File: config.mk
export PLATFORM = ihp-sg13g2
export DESIGN_NAME = hdp_spi_master
export DESIGN_NICKNAME = d
export VERILOG_FILES = /design/src/rtl/hdp_spi_master_pkg.sv /design/src/rtl/hdp_spi_master_spi_clk_div.sv /design/src/rtl/hdp_spi_master.sv
export SDC_FILE = /design/constraint.sdc
export NUM_CORES = 1
export LEC_CHECK = 0
export ABC_AREA = 1
export BUFFER_PORTS_ARGS = -buffer_cell sg13g2_buf_2
export CORE_MARGIN = 22
export CORE_UTILIZATION = 40
export CTS_BUF_LIST = sg13g2_buf_16
export DETAILED_ROUTE_END_ITERATION = 7
export PLACE_DENSITY = 0.71
export SLEW_MARGIN = 15
export SYNTH_ARGS = -nofsm -noshare
export SYNTH_HDL_FRONTEND = slang
export SYNTH_SLANG_ARGS = --single-unit
File: constraint.sdc
create_clock -name i_clock -period 2.5 [get_ports i_clock]
set_clock_uncertainty 0.05 [all_clocks]
set_input_delay 0.5 -clock i_clock [delete_from_list [all_inputs] [get_ports i_clock]]
set_output_delay 0.5 -clock i_clock [all_outputs]
set_load 0.1 [all_outputs]
File: src/rtl/hdp_spi_master_pkg.sv
// HDP SPI master shared definitions: FSM states, frame layout, helpers.
// Used by hdp_spi_master and its clock divider.
package hdp_spi_master_pkg;

    typedef enum logic [2:0] {
        ST_IDLE     = 3'd0,
        ST_CS_SETUP = 3'd1,
        ST_SHIFT    = 3'd2,
        ST_CS_HOLD  = 3'd3,
        ST_DONE     = 3'd4,
        ST_GAP      = 3'd5
    } state_t;

    localparam int   FRAME_BITS = 16;
    localparam logic RW_READ    = 1'b1;
    localparam logic RW_WRITE   = 1'b0;

    // Frame image: R/W bit, 7-bit address, then data (zeros for a read).
    function automatic logic [FRAME_BITS-1:0] build_frame(
        input logic       rw,
        input logic [6:0] addr,
        input logic [7:0] data
    );
        return {rw, addr, (rw == RW_READ) ? 8'h00 : data};
    endfunction

endpackage

File: src/rtl/hdp_spi_master_spi_clk_div.sv
// SCK phase counter for the HDP SPI master.
// Emits a rise strike at the end of each low half and a fall strike at the end of each high half.
module hdp_spi_master_spi_clk_div #(
    parameter int CLOCKS_PER_BIT = 4
) (
    input  logic i_clock,
    input  logic i_reset_n,
    input  logic i_run,
    output logic o_rise,
    output logic o_fall
);

    localparam int H  = CLOCKS_PER_BIT / 2;
    localparam int CW = $clog2(CLOCKS_PER_BIT);

    localparam logic [CW-1:0] LP_RISE = CW'(H - 1);
    localparam logic [CW-1:0] LP_FALL = CW'(CLOCKS_PER_BIT - 1);

    logic [CW-1:0] r_cnt;

    // Phase counter restarts whenever the frame engine is not running.
    always_ff @(posedge i_clock) begin
        if (!i_reset_n) begin
            r_cnt <= '0;
        end else if (!i_run || (r_cnt == LP_FALL)) begin
            r_cnt <= '0;
        end else begin
            r_cnt <= r_cnt + 1'b1;
        end
    end

    assign o_rise = i_run && (r_cnt == LP_RISE);
    assign o_fall = i_run && (r_cnt == LP_FALL);

endmodule

File: src/rtl/hdp_spi_master.sv
// Single-register SPI master for the HDP display controller (16-bit CS-framed transfers).
// Optional macro HDP_SPI_GAP_EN inserts a CS_GAP_CLKS-cycle idle gap after every frame.
module hdp_spi_master
    import hdp_spi_master_pkg::*;
#(
    parameter int CLOCKS_PER_BIT = 4,
    parameter int CS_GAP_CLKS    = 8
) (
    input  logic       i_clock,
    input  logic       i_reset_n,
    input  logic       i_txBegin,
    input  logic [6:0] i_txAddress,
    input  logic [7:0] i_txData,
    output logic       o_txBusy,
    output logic       o_txDone,
    input  logic       i_rxBegin,
    input  logic [6:0] i_rxAddress,
    output logic [7:0] o_rxData,
    output logic       o_rxBusy,
    output logic       o_rxDone,
    input  logic       i_sout,
    output logic       o_sen,
    output logic       o_sck,
    output logic       o_sdat
);

    state_t r_state;
    state_t w_next;

    logic                  r_is_read;
    logic                  r_sen;
    logic                  r_sck;
    logic [FRAME_BITS-1:0] r_shift;
    logic [3:0]            r_bit;
    logic [7:0]            r_rx_sh;
    logic [7:0]            r_rxData;

    logic w_run;
    logic w_rise;
    logic w_fall;
    logic w_accept;
    logic w_busy;
    logic w_gap_end;

    assign w_run = (r_state == ST_CS_SETUP) ||
                   (r_state == ST_SHIFT) ||
                   (r_state == ST_CS_HOLD);

    hdp_spi_master_spi_clk_div #(
        .CLOCKS_PER_BIT(CLOCKS_PER_BIT)
    ) u_clk_div (
        .i_clock  (i_clock),
        .i_reset_n(i_reset_n),
        .i_run    (w_run),
        .o_rise   (w_rise),
        .o_fall   (w_fall)
    );

`ifdef HDP_SPI_GAP_EN
    localparam int GW = $clog2(CS_GAP_CLKS + 1);

    logic [GW-1:0] r_gap;

    // Counts cycles spent in GAP; cleared on any other state.
    always_ff @(posedge i_clock) begin
        if (!i_reset_n) begin
            r_gap <= '0;
        end else if (r_state == ST_GAP) begin
            r_gap <= r_gap + 1'b1;
        end else begin
            r_gap <= '0;
        end
    end

    assign w_gap_end = (r_gap == GW'(CS_GAP_CLKS - 1));
`else
    assign w_gap_end = 1'b1;
`endif

    // State register.
    always_ff @(posedge i_clock) begin
        if (!i_reset_n) begin
            r_state <= ST_IDLE;
        end else begin
            r_state <= w_next;
        end
    end

    // Next-state decode; requests are only looked at in IDLE.
    always_comb begin
        w_next   = r_state;
        w_accept = 1'b0;
        unique case (r_state)
            ST_IDLE: begin
                if (i_txBegin || i_rxBegin) begin
                    w_next   = ST_CS_SETUP;
                    w_accept = 1'b1;
                end
            end
            ST_CS_SETUP: begin
                if (w_rise) begin
                    w_next = ST_SHIFT;
                end
            end
            ST_SHIFT: begin
                if (w_rise && (r_bit == 4'd15)) begin
                    w_next = ST_CS_HOLD;
                end
            end
            ST_CS_HOLD: begin
                if (w_fall) begin
                    w_next = ST_DONE;
                end
            end
            ST_DONE: begin
`ifdef HDP_SPI_GAP_EN
                w_next = ST_GAP;
`else
                w_next = ST_IDLE;
`endif
            end
            ST_GAP: begin
                if (w_gap_end) begin
                    w_next = ST_IDLE;
                end
            end
            default: begin
                w_next = ST_IDLE;
            end
        endcase
    end

    // Frame datapath: load on accept, shift on SCK fall, sample on SCK rise.
    always_ff @(posedge i_clock) begin
        if (!i_reset_n) begin
            r_is_read <= 1'b0;
            r_sen     <= 1'b1;
            r_sck     <= 1'b0;
            r_shift   <= '0;
            r_bit     <= '0;
            r_rx_sh   <= '0;
            r_rxData  <= '0;
        end else begin
            if (w_accept) begin
                r_is_read <= !i_txBegin;
                r_sen     <= 1'b0;
                r_bit     <= '0;
                if (i_txBegin) begin
                    r_shift <= build_frame(RW_WRITE, i_txAddress, i_txData);
                end else begin
                    r_shift <= build_frame(RW_READ, i_rxAddress, 8'h00);
                end
            end
            if ((r_state == ST_CS_SETUP) && w_rise) begin
                r_sck   <= 1'b1;
                r_rx_sh <= {r_rx_sh[6:0], i_sout};
            end
            if (r_state == ST_SHIFT) begin
                if (w_fall) begin
                    r_sck   <= 1'b0;
                    r_shift <= {r_shift[FRAME_BITS-2:0], 1'b0};
                end
                if (w_rise) begin
                    if (r_bit == 4'd15) begin
                        r_bit <= '0;
                    end else begin
                        r_bit   <= r_bit + 1'b1;
                        r_sck   <= 1'b1;
                        r_rx_sh <= {r_rx_sh[6:0], i_sout};
                    end
                end
            end
            if ((r_state == ST_CS_HOLD) && w_fall) begin
                r_sen <= 1'b1;
                if (r_is_read) begin
                    r_rxData <= r_rx_sh;
                end
            end
        end
    end

    assign w_busy = (r_state == ST_CS_SETUP) ||
                    (r_state == ST_SHIFT) ||
                    (r_state == ST_CS_HOLD) ||
                    (r_state == ST_DONE);

    assign o_txBusy = w_busy && !r_is_read;
    assign o_rxBusy = w_busy && r_is_read;
    assign o_txDone = (r_state == ST_DONE) && !r_is_read;
    assign o_rxDone = (r_state == ST_DONE) && r_is_read;
    assign o_rxData = r_rxData;
    assign o_sen    = r_sen;
    assign o_sck    = r_sck;
    assign o_sdat   = r_shift[FRAME_BITS-1];

endmodule

* Word-level counts from Yosys, hierarchy flattened *
Index checks and enable logic that the tools add are counted.

word-level totals
  bits of input ports = 27
  output and inout port bits = 15
  register bits after elaboration = 44
  word-level logic and storage cells = 69

operators by class
  multiplexer cells = 24
  add/sub/neg operators = 2
  reductions and logical operators = 22
  bitwise logic cells = 1
  eq/ne operators = 11

operator list
  cell                 number
  $mux 16              4
  $mux 8               4
  $mux 4               4
  $mux 3               4
  $pmux 3 s4           1
  $logic_and 1x1->1    9
  $mux 1               7
  $eq 3x2->1 const B   2
  $ne 2x2->1 const B   3
  $logic_or 1x1->1     5
  $add 4x1->4 const B  1
  $eq 4x4->1 const B   1
  $reduce_and 4->1     1
  $reduce_or 2->1      2
  $eq 3x1->1 const B   1
  $eq 3x3->1 const B   1
  $logic_not 1->1      3
  $logic_not 3->1      1
  $add 2x1->2 const B  1
  $eq 2x1->1 const B   1
  $eq 2x2->1 const B   1
  $ne 2x1->1 const B   1
  $reduce_and 2->1     1
  $not 1->1            1

* Depth between registers and ports, before layout *
Gate-level depths: netlist of run 1.

  depth after elaboration = 10
  depth in mapped cells = 9
  gate-level depth less buffers = 9

* Cells and area by module *
From an unflattened synthesis of run 1, not the netlist that was laid out.

unflattened totals
  cells, all modules = 269
  area total of the unflattened synthesis = 4040.6 um^2

modules (own cells, without submodules)
  module                      area each (um^2)  instances  cells an instance
  hdp_spi_master              3842.9            1          256
  hdp_spi_master_spi_clk_div  197.8             1          13

* Worst setup path after synthesis of run 1 *
Ideal clock, no wire load.

  path type = register to output
  from = reg r_state[0]
  to = out o_rxBusy
  stages on the path, launching flop included = 5
  setup slack = 893 ps
  arrival = 1057 ps
  cell sequence = dfrbpq_1 -> nor2_1 -> nand2_1 -> nor2b_1 -> nor2_1

on the way
  cells in the longest elaborated chain, start to end = 5
  elaborated cells between the ends (all ways) = 8

RTL lines
  item                                             line                                          text
  start, declared                                  hdp_spi_master.sv:27                          state_t r_state;
  start signal, assigned                           hdp_spi_master.sv:85                          r_state <= w_next;
  $eq 3x1->1 / $eq 3x2->1 (equally long branches)  hdp_spi_master.sv:182, hdp_spi_master.sv:183
  $logic_or 1x1->1                                 hdp_spi_master.sv:182                         assign w_busy = (r_state == ST_CS_SETUP) ||
  $logic_or 1x1->1                                 hdp_spi_master.sv:183                         (r_state == ST_SHIFT) ||
  $logic_or 1x1->1 (*)                             hdp_spi_master.sv:184                         (r_state == ST_CS_HOLD) ||
  $logic_and 1x1->1 (*)                            hdp_spi_master.sv:188                         assign o_rxBusy = w_busy && r_is_read;
  end, declared                                    hdp_spi_master.sv:19                          output logic o_rxBusy,

Every way passes the cells marked *; elsewhere a longest branch is shown, timed or not.

* Worst setup path after layout of run 1 *
  from = reg r_state[0]
  to = out o_txBusy

on the way
  cells in the longest elaborated chain, start to end = 5
  elaborated cells between the ends (all ways) = 8

RTL lines
  item                                             line                                          text
  $eq 3x1->1 / $eq 3x2->1 (equally long branches)  hdp_spi_master.sv:182, hdp_spi_master.sv:183
  $logic_or 1x1->1                                 hdp_spi_master.sv:182
  $logic_or 1x1->1                                 hdp_spi_master.sv:183
  $logic_or 1x1->1 (*)                             hdp_spi_master.sv:184
  $logic_and 1x1->1 (*)                            hdp_spi_master.sv:187                         assign o_txBusy = w_busy && !r_is_read;
  end, declared                                    hdp_spi_master.sv:14                          output logic o_txBusy,

Marks and branches as above.

==> impl_metrics.json, run 1 <==
{
  "cts-buffers-inserted": 9,
  "die_w_um": 145,
  "cts_resized": 0,
  "tapCellCount": 0,
  "grt_pass1_wl_um": 11400,
  "clock.fmax_mhz": 659,
  "end_kind": "output port",
  "final_cell_mix": "nand2_1 (58), dfrbpq_1 (44), tiehi (44)",
  "tns_ns": 0,
  "yosysSeqAreaShare": 0.532,
  "avgRoutedWirePerCell_um": 18.9,
  "diodes": 0,
  "cts_sinks": 44,
  "cts_tree": "built",
  "clkTransAtPathRegs_ns": 0.02,
  "drv_cap": 0,
  "routed_via_density": 5.01,
  "dr.pass1.iters": 4,
  "finalSetupViolations": 0,
  "grt_overflow": 0,
  "totalWireLength_um": 7060,
  "crit_path_start_kind": "flip-flop",
  "power_density_nw_per_um2": 445,
  "worst_pin_slew_ns": 0.229,
  "timing.final.ws_setup_ns": 0.982,
  "core_um2": 9860,
  "required_ns": 1.95,
  "status": "complete, no violations",
  "post_cts.repair.setup_buffers": 0,
  "cts_hold_buf": 0,
  "ys_types": 22,
  "syn_inst": 269,
  "rsz0062_at_grt": "false",
  "ys_warn_count": 1,
  "grt_use_total": 0.0489,
  "p_leak_uw": 0.321,
  "drive_gt1_frac": 0.174,
  "nets": 399,
  "n_fill_cell": 566,
  "drt_drc_violations_left": 0,
  "die-height_um": 145,
  "final_max_slew_viol_count": 0,
  "vdd_drop_max_uv": 7970,
  "clock_latency_ns": 0.16,
  "synth_area_um2": 4050,
  "antenna_found_initial": 0,
  "dpl.hpwl_um": 5420,
  "setup.worst_path.class": "flip-flop to output port",
  "root_buffer": "buf_16",
  "initial_core_util": 0.411,
  "area_growth_pct": 27.2,
  "io-pin-count": 42,
  "mostFrequentLayoutCell": "nand2_1",
  "max-slew-margin-rel": 0.909,
  "period_share": 0.607,
  "hold_viol_final": 0,
  "place_ws_ns": 0.986,
  "grt_max_degree": 9,
  "dieArea_um2": 20900,
  "p_total_uw": 2300,
  "first_iter_violations": 89,
  "arrival_ns": 0.97,
  "cp_max_fo": 5,
  "final_antenna_net_count": 0,
  "clk_path_buf_depth": 2,
  "ys_ff_latch": 44,
  "gp_congestion": 0.539,
  "cts_max_level": 3,
  "period_minus_slack_ns": 1.52,
  "grt_pass1_vias": 1929,
  "vias": 1872,
  "core.rowCount": 26,
  "avgSynthCellArea_um2": 15.1,
  "drv_fanout": 0,
  "hp-class": "flip-flop to flip-flop",
  "io_buffer_count": 41
}
-- Yosys cell counts, drive strengths merged --
cell type / n / share of area
nand2: 63 / 0.12
dfrbpq: 44 / 0.53
a21oi: 43 / 0.096
inv: 32 / 0.044
nor2: 24 / 0.048
o21ai: 18 / 0.040
nor2b: 12 / 0.028
a22oi: 8 / 0.021
buf: 8 / 0.031
nand3: 6 / 0.013
nand2b: 4 / 0.0090
nor3: 3 / 0.0085
nand4: 2 / 0.0054
tiehi: 1 / 0.0018
xor2: 1 / 0.0036
-- worst max-delay path: stages (launching register included) --
cell and delay (ns):
dfrbpq_1 0.23, nor2_1 0.07, nor2b_1 0.14, nor2b_1 0.08, nor2_1 0.06, buf_2 0.22
-- stage by stage --
step,cell area (um2),std cells,hold slack (ns),util
3_5_place_dp,4730,361,0.226,0.479
6_report,5160,374,0.232,0.523
5_1_grt,5160,374,0.249,0.523
3_3_place_gp,4730,361,0.222,0.479
4_1_cts,5160,374,0.232,0.523
2_1_floorplan,4370,312,0.206,-
-- report_power, final --
part	total [uW]	internal, uW	switching (uW)
combinational	385	116	269
clock	749	527	221
sequential	1160	1110	50.8
total	2300	1750	541
-- worst paths after layout --
check / cells after the start / slack (ns) / endpoint / startpoint
worst min-delay path: 2 / 0.23 / o_rxData[4] / o_rxData[4]
worst max-delay path: 5 / 0.98 / o_txBusy / r_state[0]
worst max register to register: 9 / 1.18 / r_rx_sh[0] / r_state[0]
worst min register to register: 2 / 0.23 / o_rxData[4] / o_rxData[4]
-- logic make-up (layout without fill, tap and decap cells) --
family	count (synthesis)	in the layout	synth area share
DFF	44	44	0.532
buffers and inverters	40	102	0.0752
and+or+nand+nor	114	114	0.230
AOI/OAI and AO/OA	69	69	0.158
xor gates and xnor gates	1	1	0.00358
other	1	44	0.00179
-- state kept, by name (all words and copies together) (netlist names), 2 cells and up --
register / count
r_rx_sh: 8
u_clk_div.r_cnt: 2
r_bit: 4
r_state: 3
o_rxData: 8
r_shift: 16
-- routing by layer --
| metal | track usage | routed length, um | share of wire |
|---|---|---|---|
| Metal4 | 0 | 13 | 0.0018 |
| Metal5 | 0 | 0 | 0 |
| Metal3 | 0.0742 | 3140 | 0.44 |
| Metal2 | 0.128 | 3910 | 0.55 |
-- cell type report --
cell class	instances	area [um2]	share of cell area
repair buffers	57	488	0.0947
multi-input cells	184	1590	0.308
clock buffers	9	408	0.0792
flip-flops and latches	44	2160	0.418
tie cells	44	319	0.0619
inverters	32	178	0.0345
clock inverters	4	21.8	0.00422
(Power assumes the default switching activity.)
==> run 2, diff against run 1 <==
--- a/config.mk
+++ b/config.mk
@@ -5,7 +5,7 @@
 export SDC_FILE = /design/constraint.sdc
 export NUM_CORES = 1
 export LEC_CHECK = 0
-export ABC_AREA = 1
+export ABC_AREA = 0
 export BUFFER_PORTS_ARGS = -buffer_cell sg13g2_buf_2
 export CORE_MARGIN = 22
 export CORE_UTILIZATION = 40
==> constraint.sdc (replaced) <==
create_clock -name i_clock -period 1.4 [get_ports i_clock]
set_clock_uncertainty 0.05 [all_clocks]
set_input_delay 0.28 -clock i_clock [delete_from_list [all_inputs] [get_ports i_clock]]
set_output_delay 0.28 -clock i_clock [all_outputs]
set_load 0.1 [all_outputs]
==> run 2 against run 1 <==
Setup slack got worse by 0.89 ns. Area after synthesis rose by 3.1%. Combinational power rose by 120%. Final cell count fell by 7.5%. Sequential power rose by 72%. Critical path type unchanged. Largest power group unchanged. Highest routed layer unchanged.
==> impl_metrics.json, run 2 <==
{
  "status": "complete, no violations",
  "setup.worst_path.class": "flip-flop to output port",
  "io-pin-count": 42,
  "initial_core_util": 0.418,
  "synth_top_flop_cell": "dfrbpq_1",
  "rsz0062_at_grt": "false",
  "p_leak_uw": 0.323,
  "fin_area_um2": 5260,
  "hold_viol_final": 0,
  "synth_area_leaders": "dfrbpq_1 (52%), mux2_1 (6.9%), a21oi_1 (6.7%), and2_1 (3.3%), o21ai_1 (3.3%)",
  "grt_pass1_wl_um": 11900,
  "period_minus_slack_ns": 1.31,
  "area_growth_pct": 25.7,
  "synth_area_um2": 4180,
  "switching_share": 0.235,
  "synth_top_area_share": 0.516,
  "grt_pass1_vias": 1954,
  "dieArea_um2": 21400,
  "first_iter_violations": 80,
  "path_buf_inv": 2,
  "die-height_um": 146,
  "grt_overflow": 0,
  "seq_power_share": 0.480,
  "largest_reg_flops": 16,
  "drv_fanout": 0,
  "routed_via_density": 5.38,
  "grt_max_degree": 9,
  "hp-class": "flip-flop to flip-flop",
  "avgSynthCellArea_um2": 17.2,
  "ys_ff_latch": 44,
  "path_delay_family": "buffers and inverters",
  "cp_max_fo": 7,
  "grt_use_total": 0.0504,
  "p_switching_uw": 980,
  "final_cell_mix": "dfrbpq_1 (44), tiehi (44), buf_2 (42)",
  "holdWs_ns": 0.234,
  "cts_max_level": 3,
  "cts_sinks": 44,
  "ys_types": 32,
  "regMostFlops": "r_shift",
  "tapCellCount": 0,
  "synth_common_cells": "dfrbpq_1 (44), a21oi_1 (31), mux2_1 (16)",
  "max-slew-margin-rel": 0.889,
  "power_density_nw_per_um2": 793,
  "worst_pin_slew_ns": 0.279,
  "crit_path_start_kind": "flip-flop",
  "gp_congestion": 0.516,
  "nets": 371,
  "cts-buffers-inserted": 9,
  "clock_latency_ns": 0.16,
  "p_comb_frac": 0.201,
  "clk_path_buf_depth": 2,
  "required_ns": 1.07,
  "vdd_drop_max_uv": 6640,
  "io_buffer_count": 41,
  "clkTransAtPathRegs_ns": 0.02,
  "synth_top_cell_by_area": "dfrbpq_1",
  "core_um2": 10000,
  "worst_path_largest_cell_delay_ns": 0.23,
  "cts_tree": "built",
  "diodes": 0,
  "root_buffer": "buf_16",
  "final_max_slew_viol_count": 0,
  "drv_cap": 0,
  "regArea_um2": 2160,
  "final_antenna_net_count": 0,
  "dr.pass1.iters": 4,
  "syn_inst": 243,
  "cts_hold_buf": 0,
  "die_w_um": 146,
  "dpl.hpwl_um": 5850,
  "drive_gt1_frac": 0.173,
  "yosysSeqAreaShare": 0.516,
  "core.rowCount": 26,
  "vias": 1863,
  "post_cts.repair.setup_buffers": 0,
  "p_int_uw": 3190,
  "clock.fmax_mhz": 763,
  "yosysMostFrequentCell": "dfrbpq_1",
  "tns_ns": 0,
  "finalSetupViolations": 0,
  "antenna_found_initial": 0,
  "drt_drc_violations_left": 0,
  "period_share": 0.936,
  "arrival_ns": 0.98,
  "crit_chain": "buf_1 > xnor2_1 > nor2b_2 > buf_4",
  "ys_warn_count": 1,
  "avgRoutedWirePerCell_um": 21.7,
  "dpl_cell_area_um2": 4810,
  "power.share.clock": 0.318,
  "end_kind": "output port",
  "totalWireLength_um": 7520,
  "n_fill_cell": 569,
  "multi_input_area_um2": 1730,
  "cp_slowest_cell": "dfrbpq_1"
}
==> run 2: power groups by stage <==
stage | registers (uW) | logic (uW) | clock network (uW)
6_report | 2000 | 840 | 1330
5_1_grt | 2020 | 907 | 1390
3_3_place_gp | 2000 | 807 | 0
2_1_floorplan | 2050 | 669 | 0
4_1_cts | 2000 | 837 | 1350
3_5_place_dp | 2010 | 819 | 0
==> run 2: what timing repair did <==
action | CTS | global route
pin swaps | 0 | 0
endpoints found under the setup margin | 2 | 2
gates resized for setup | 2 | 1
==> run 2: metal layers <==
layer,track usage,vias up,wire (um)
Metal5,0,-,0
Metal1,-,1022,-
Metal4,0,0,108
Metal3,0.0774,21,3090
Metal2,0.131,820,4320
==> run 2: metrics by stage <==
| stage | utilization | setup slack (ns) | power (uW) | std cells |
|---|---|---|---|---|
| 2_1_floorplan | - | 0.134 | 2720 | 286 |
| 3_3_place_gp | 0.481 | 0.199 | 2810 | 333 |
| 3_5_place_dp | 0.481 | 0.164 | 2830 | 333 |
| 4_1_cts | 0.525 | 0.0104 | 4190 | 346 |
| 5_1_grt | 0.526 | 0.0193 | 4320 | 346 |
| 6_report | 0.526 | 0.0901 | 4170 | 346 |
==> run 2: logic make-up (layout without fill, tap and decap cells) <==
kind of cell / Yosys count / count (layout) / synth area share
DFF: 44 / 44 / 0.516
and+or+nand+nor: 93 / 93 / 0.202
AOI/OAI and AO/OA: 56 / 56 / 0.126
muxes: 16 / 16 / 0.0695
xor gates and xnor gates: 4 / 4 / 0.0139
buffers and inverters: 29 / 89 / 0.0712
other: 1 / 44 / 0.00174
==> run 2: worst paths after layout <==
| check | from | to | slack (ns) | depth (start not counted) |
|---|---|---|---|---|
| worst max register to register | r_state[1] | r_shift[2] | 0.16 | 5 |
| worst min register to register | o_sck | o_sck | 0.23 | 2 |
| worst min-delay path | o_sck | o_sck | 0.23 | 2 |
| worst max-delay path | r_state[2] | o_txBusy | 0.09 | 4 |
==> run 2: area by class of cell <==
type / instances / share of cell area
inverter: 12 / 0.0124
timing repair buffer: 64 / 0.106
clock inverter: 4 / 0.00414
tie: 44 / 0.0608
multi-input combinational: 169 / 0.329
sequential: 44 / 0.410
clock buffer: 9 / 0.0777
==> run 2: tightest hold or removal path, stage by stage, from the launching register on <==
cell	delay [ns]
dfrbpq_1	0.17
inv_1	0.03
a21oi_1	0.05
==> run 3, diff against run 2 <==
--- a/config.mk
+++ b/config.mk
@@ -8,10 +8,10 @@
 export ABC_AREA = 0
 export BUFFER_PORTS_ARGS = -buffer_cell sg13g2_buf_2
 export CORE_MARGIN = 22
-export CORE_UTILIZATION = 40
+export CORE_UTILIZATION = 55
 export CTS_BUF_LIST = sg13g2_buf_16
 export DETAILED_ROUTE_END_ITERATION = 7
-export PLACE_DENSITY = 0.71
+export PLACE_DENSITY = 0.9
 export SLEW_MARGIN = 15
 export SYNTH_ARGS = -nofsm -noshare
 export SYNTH_HDL_FRONTEND = slang
==> run 3 against run 2 <==
Global-route usage is 1.3 points higher. Sequential cell count stayed put. Worst hold slack better by 0.0034 ns. Final cell count is 0.58% lower. Utilization is 20 points higher. Maximum frequency is 2.1% higher. Register-to-register slack hardly changed. Largest power group unchanged. Sequential share of layout area hardly changed. Non-clock buffer count is 2 lower. Via count is 3.3% higher. Die area is 20% lower.
==> impl_metrics.json, run 3 (synthesized netlist as in run 2, its figures left out) <==
{
  "status": "complete, no violations",
  "crit_path_start_kind": "flip-flop",
  "holdWs_ns": 0.237,
  "cts_max_level": 3,
  "grt_use_total": 0.0635,
  "p_switching_uw": 980,
  "drv_fanout": 0,
  "first_iter_violations": 78,
  "grt_pass1_wl_um": 12200,
  "area_growth_pct": 25.8,
  "io-pin-count": 42,
  "dr.pass1.iters": 4,
  "dieArea_um2": 17200,
  "clkTransAtPathRegs_ns": 0.02,
  "cp_slowest_cell": "dfrbpq_1",
  "grt_overflow": 0,
  "power_density_nw_per_um2": 793,
  "drive_gt1_frac": 0.177,
  "crit_chain": "buf_1 > xnor2_1 > nor2b_2 > buf_4",
  "die-height_um": 131,
  "cp_max_fo": 7,
  "layout.cells.non_filler": 344,
  "io_buffer_count": 41,
  "arrival_ns": 0.95,
  "avgRoutedWirePerCell_um": 21.9,
  "vias": 1925,
  "drv_cap": 0,
  "finalSetupViolations": 0,
  "n_fill_cell": 343,
  "die_w_um": 131,
  "period_share": 0.916,
  "tapCellCount": 0,
  "root_buffer": "buf_16",
  "antenna_found_initial": 0,
  "hp-class": "flip-flop to flip-flop",
  "power.share.clock": 0.318,
  "seq_power_share": 0.477,
  "clk_path_buf_depth": 2,
  "p_int_uw": 3190,
  "switching_share": 0.235,
  "final_util": 0.728,
  "cts_sinks": 44,
  "setup.worst_path.class": "flip-flop to output port",
  "p_leak_uw": 0.156,
  "core.rowCount": 22,
  "initial_core_util": 0.579,
  "grt_pass1_vias": 2002,
  "p_comb_frac": 0.205,
  "post_cts.repair.setup_buffers": 0,
  "gp_congestion": 0.509,
  "clock_latency_ns": 0.16,
  "period_minus_slack_ns": 1.28,
  "dr_wl_metal4_um": 284,
  "cts_tree": "built",
  "worst_pin_slew_ns": 0.277,
  "dpl.hpwl_um": 5710,
  "dp.cells": 331,
  "worst_path_largest_cell_delay_ns": 0.24,
  "cts-buffers-inserted": 9,
  "tns_ns": 0,
  "regMostFlops": "r_shift",
  "hold_viol_final": 0,
  "drt_drc_violations_left": 0,
  "totalWireLength_um": 7530,
  "nets": 369,
  "required_ns": 1.07,
  "clock.fmax_mhz": 780,
  "diodes": 0,
  "p_total_uw": 4170,
  "end_kind": "output port",
  "wl_metal3_um": 3010,
  "largest_reg_flops": 16,
  "grt_max_degree": 9,
  "max-slew-margin-rel": 0.889,
  "vdd_drop_max_uv": 6040,
  "wl_metal2_um": 4230,
  "routed_via_density": 5.60,
  "rsz0062_at_grt": "false",
  "final_max_slew_viol_count": 0,
  "final_antenna_net_count": 0,
  "final_cell_mix": "dfrbpq_1 (44), tiehi (44), buf_2 (42)",
  "core_um2": 7220
}
-- run 3: changes by cell type in the layout (fill, tap and decap cells not counted) --
cell | before | now
buf_8 | 0 | 1
buf_1 | 20 | 17
-- run 3: metal layers --
| layer | vias up | global-route usage | part of all wire |
|---|---|---|---|
| Metal1 | 1015 | - | - |
| Metal2 | 854 | 0.171 | 0.56 |
| Metal3 | 54 | 0.0890 | 0.40 |
| Metal4 | 2 | 0.00456 | 0.038 |
| Metal5 | - | 0 | 0.00027 |
-- run 3: worst paths after layout --
check | slack [ns] | cells after the start | end | start
setup / recovery | 0.12 | 4 | o_txBusy | r_state[2]
hold / removal | 0.24 | 2 | r_shift[14] | r_shift[13]
setup reg to reg | 0.16 | 5 | r_shift[6] | r_state[1]
hold reg to reg | 0.24 | 2 | r_shift[14] | r_shift[13]
-- run 3: final cells by class --
| cell class | instances | area (um2) | area share |
|---|---|---|---|
| multi-input cells | 169 | 1730 | 0.329 |
| flip-flops and latches | 44 | 2160 | 0.410 |
| clock inverters | 4 | 21.8 | 0.00414 |
| tie cells | 44 | 319 | 0.0607 |
| clock buffers | 9 | 408 | 0.0776 |
| repair buffers | 62 | 557 | 0.106 |
| inverters | 12 | 65.3 | 0.0124 |
-- run 3: what timing repair did --
action / in CTS / in global routing
hold buffers: 0 / 0
hold endpoints to repair: 0 / 0
gates resized for setup: 1 / 2
setup endpoints to repair: 1 / 4
pin swaps: 0 / 1
-- run 3: critical path, delay by kind of cell, from the launching register on --
family | cells | cell delay [ns]
xor gates and xnor gates | 1 | 0.11
buffers and inverters | 2 | 0.31
DFF | 1 | 0.24
and+or+nand+nor | 1 | 0.13
-- run 3: power groups by stage --
stage	registers, uW	logic (uW)	clock network (uW)
6_report	1990	853	1330
5_1_grt	2000	926	1390
4_1_cts	1990	842	1340
3_5_place_dp	2000	822	0
3_3_place_gp	1990	804	0
2_1_floorplan	2050	669	0
-- run 3: metrics by stage --
stage          worst slack (ns)  instance area (um2)
2_1_floorplan             0.134                 4500
3_3_place_gp              0.213                 4810
3_5_place_dp              0.183                 4810
4_1_cts                  0.0235                 5250
5_1_grt                 0.00966                 5260
6_report                  0.117                 5260
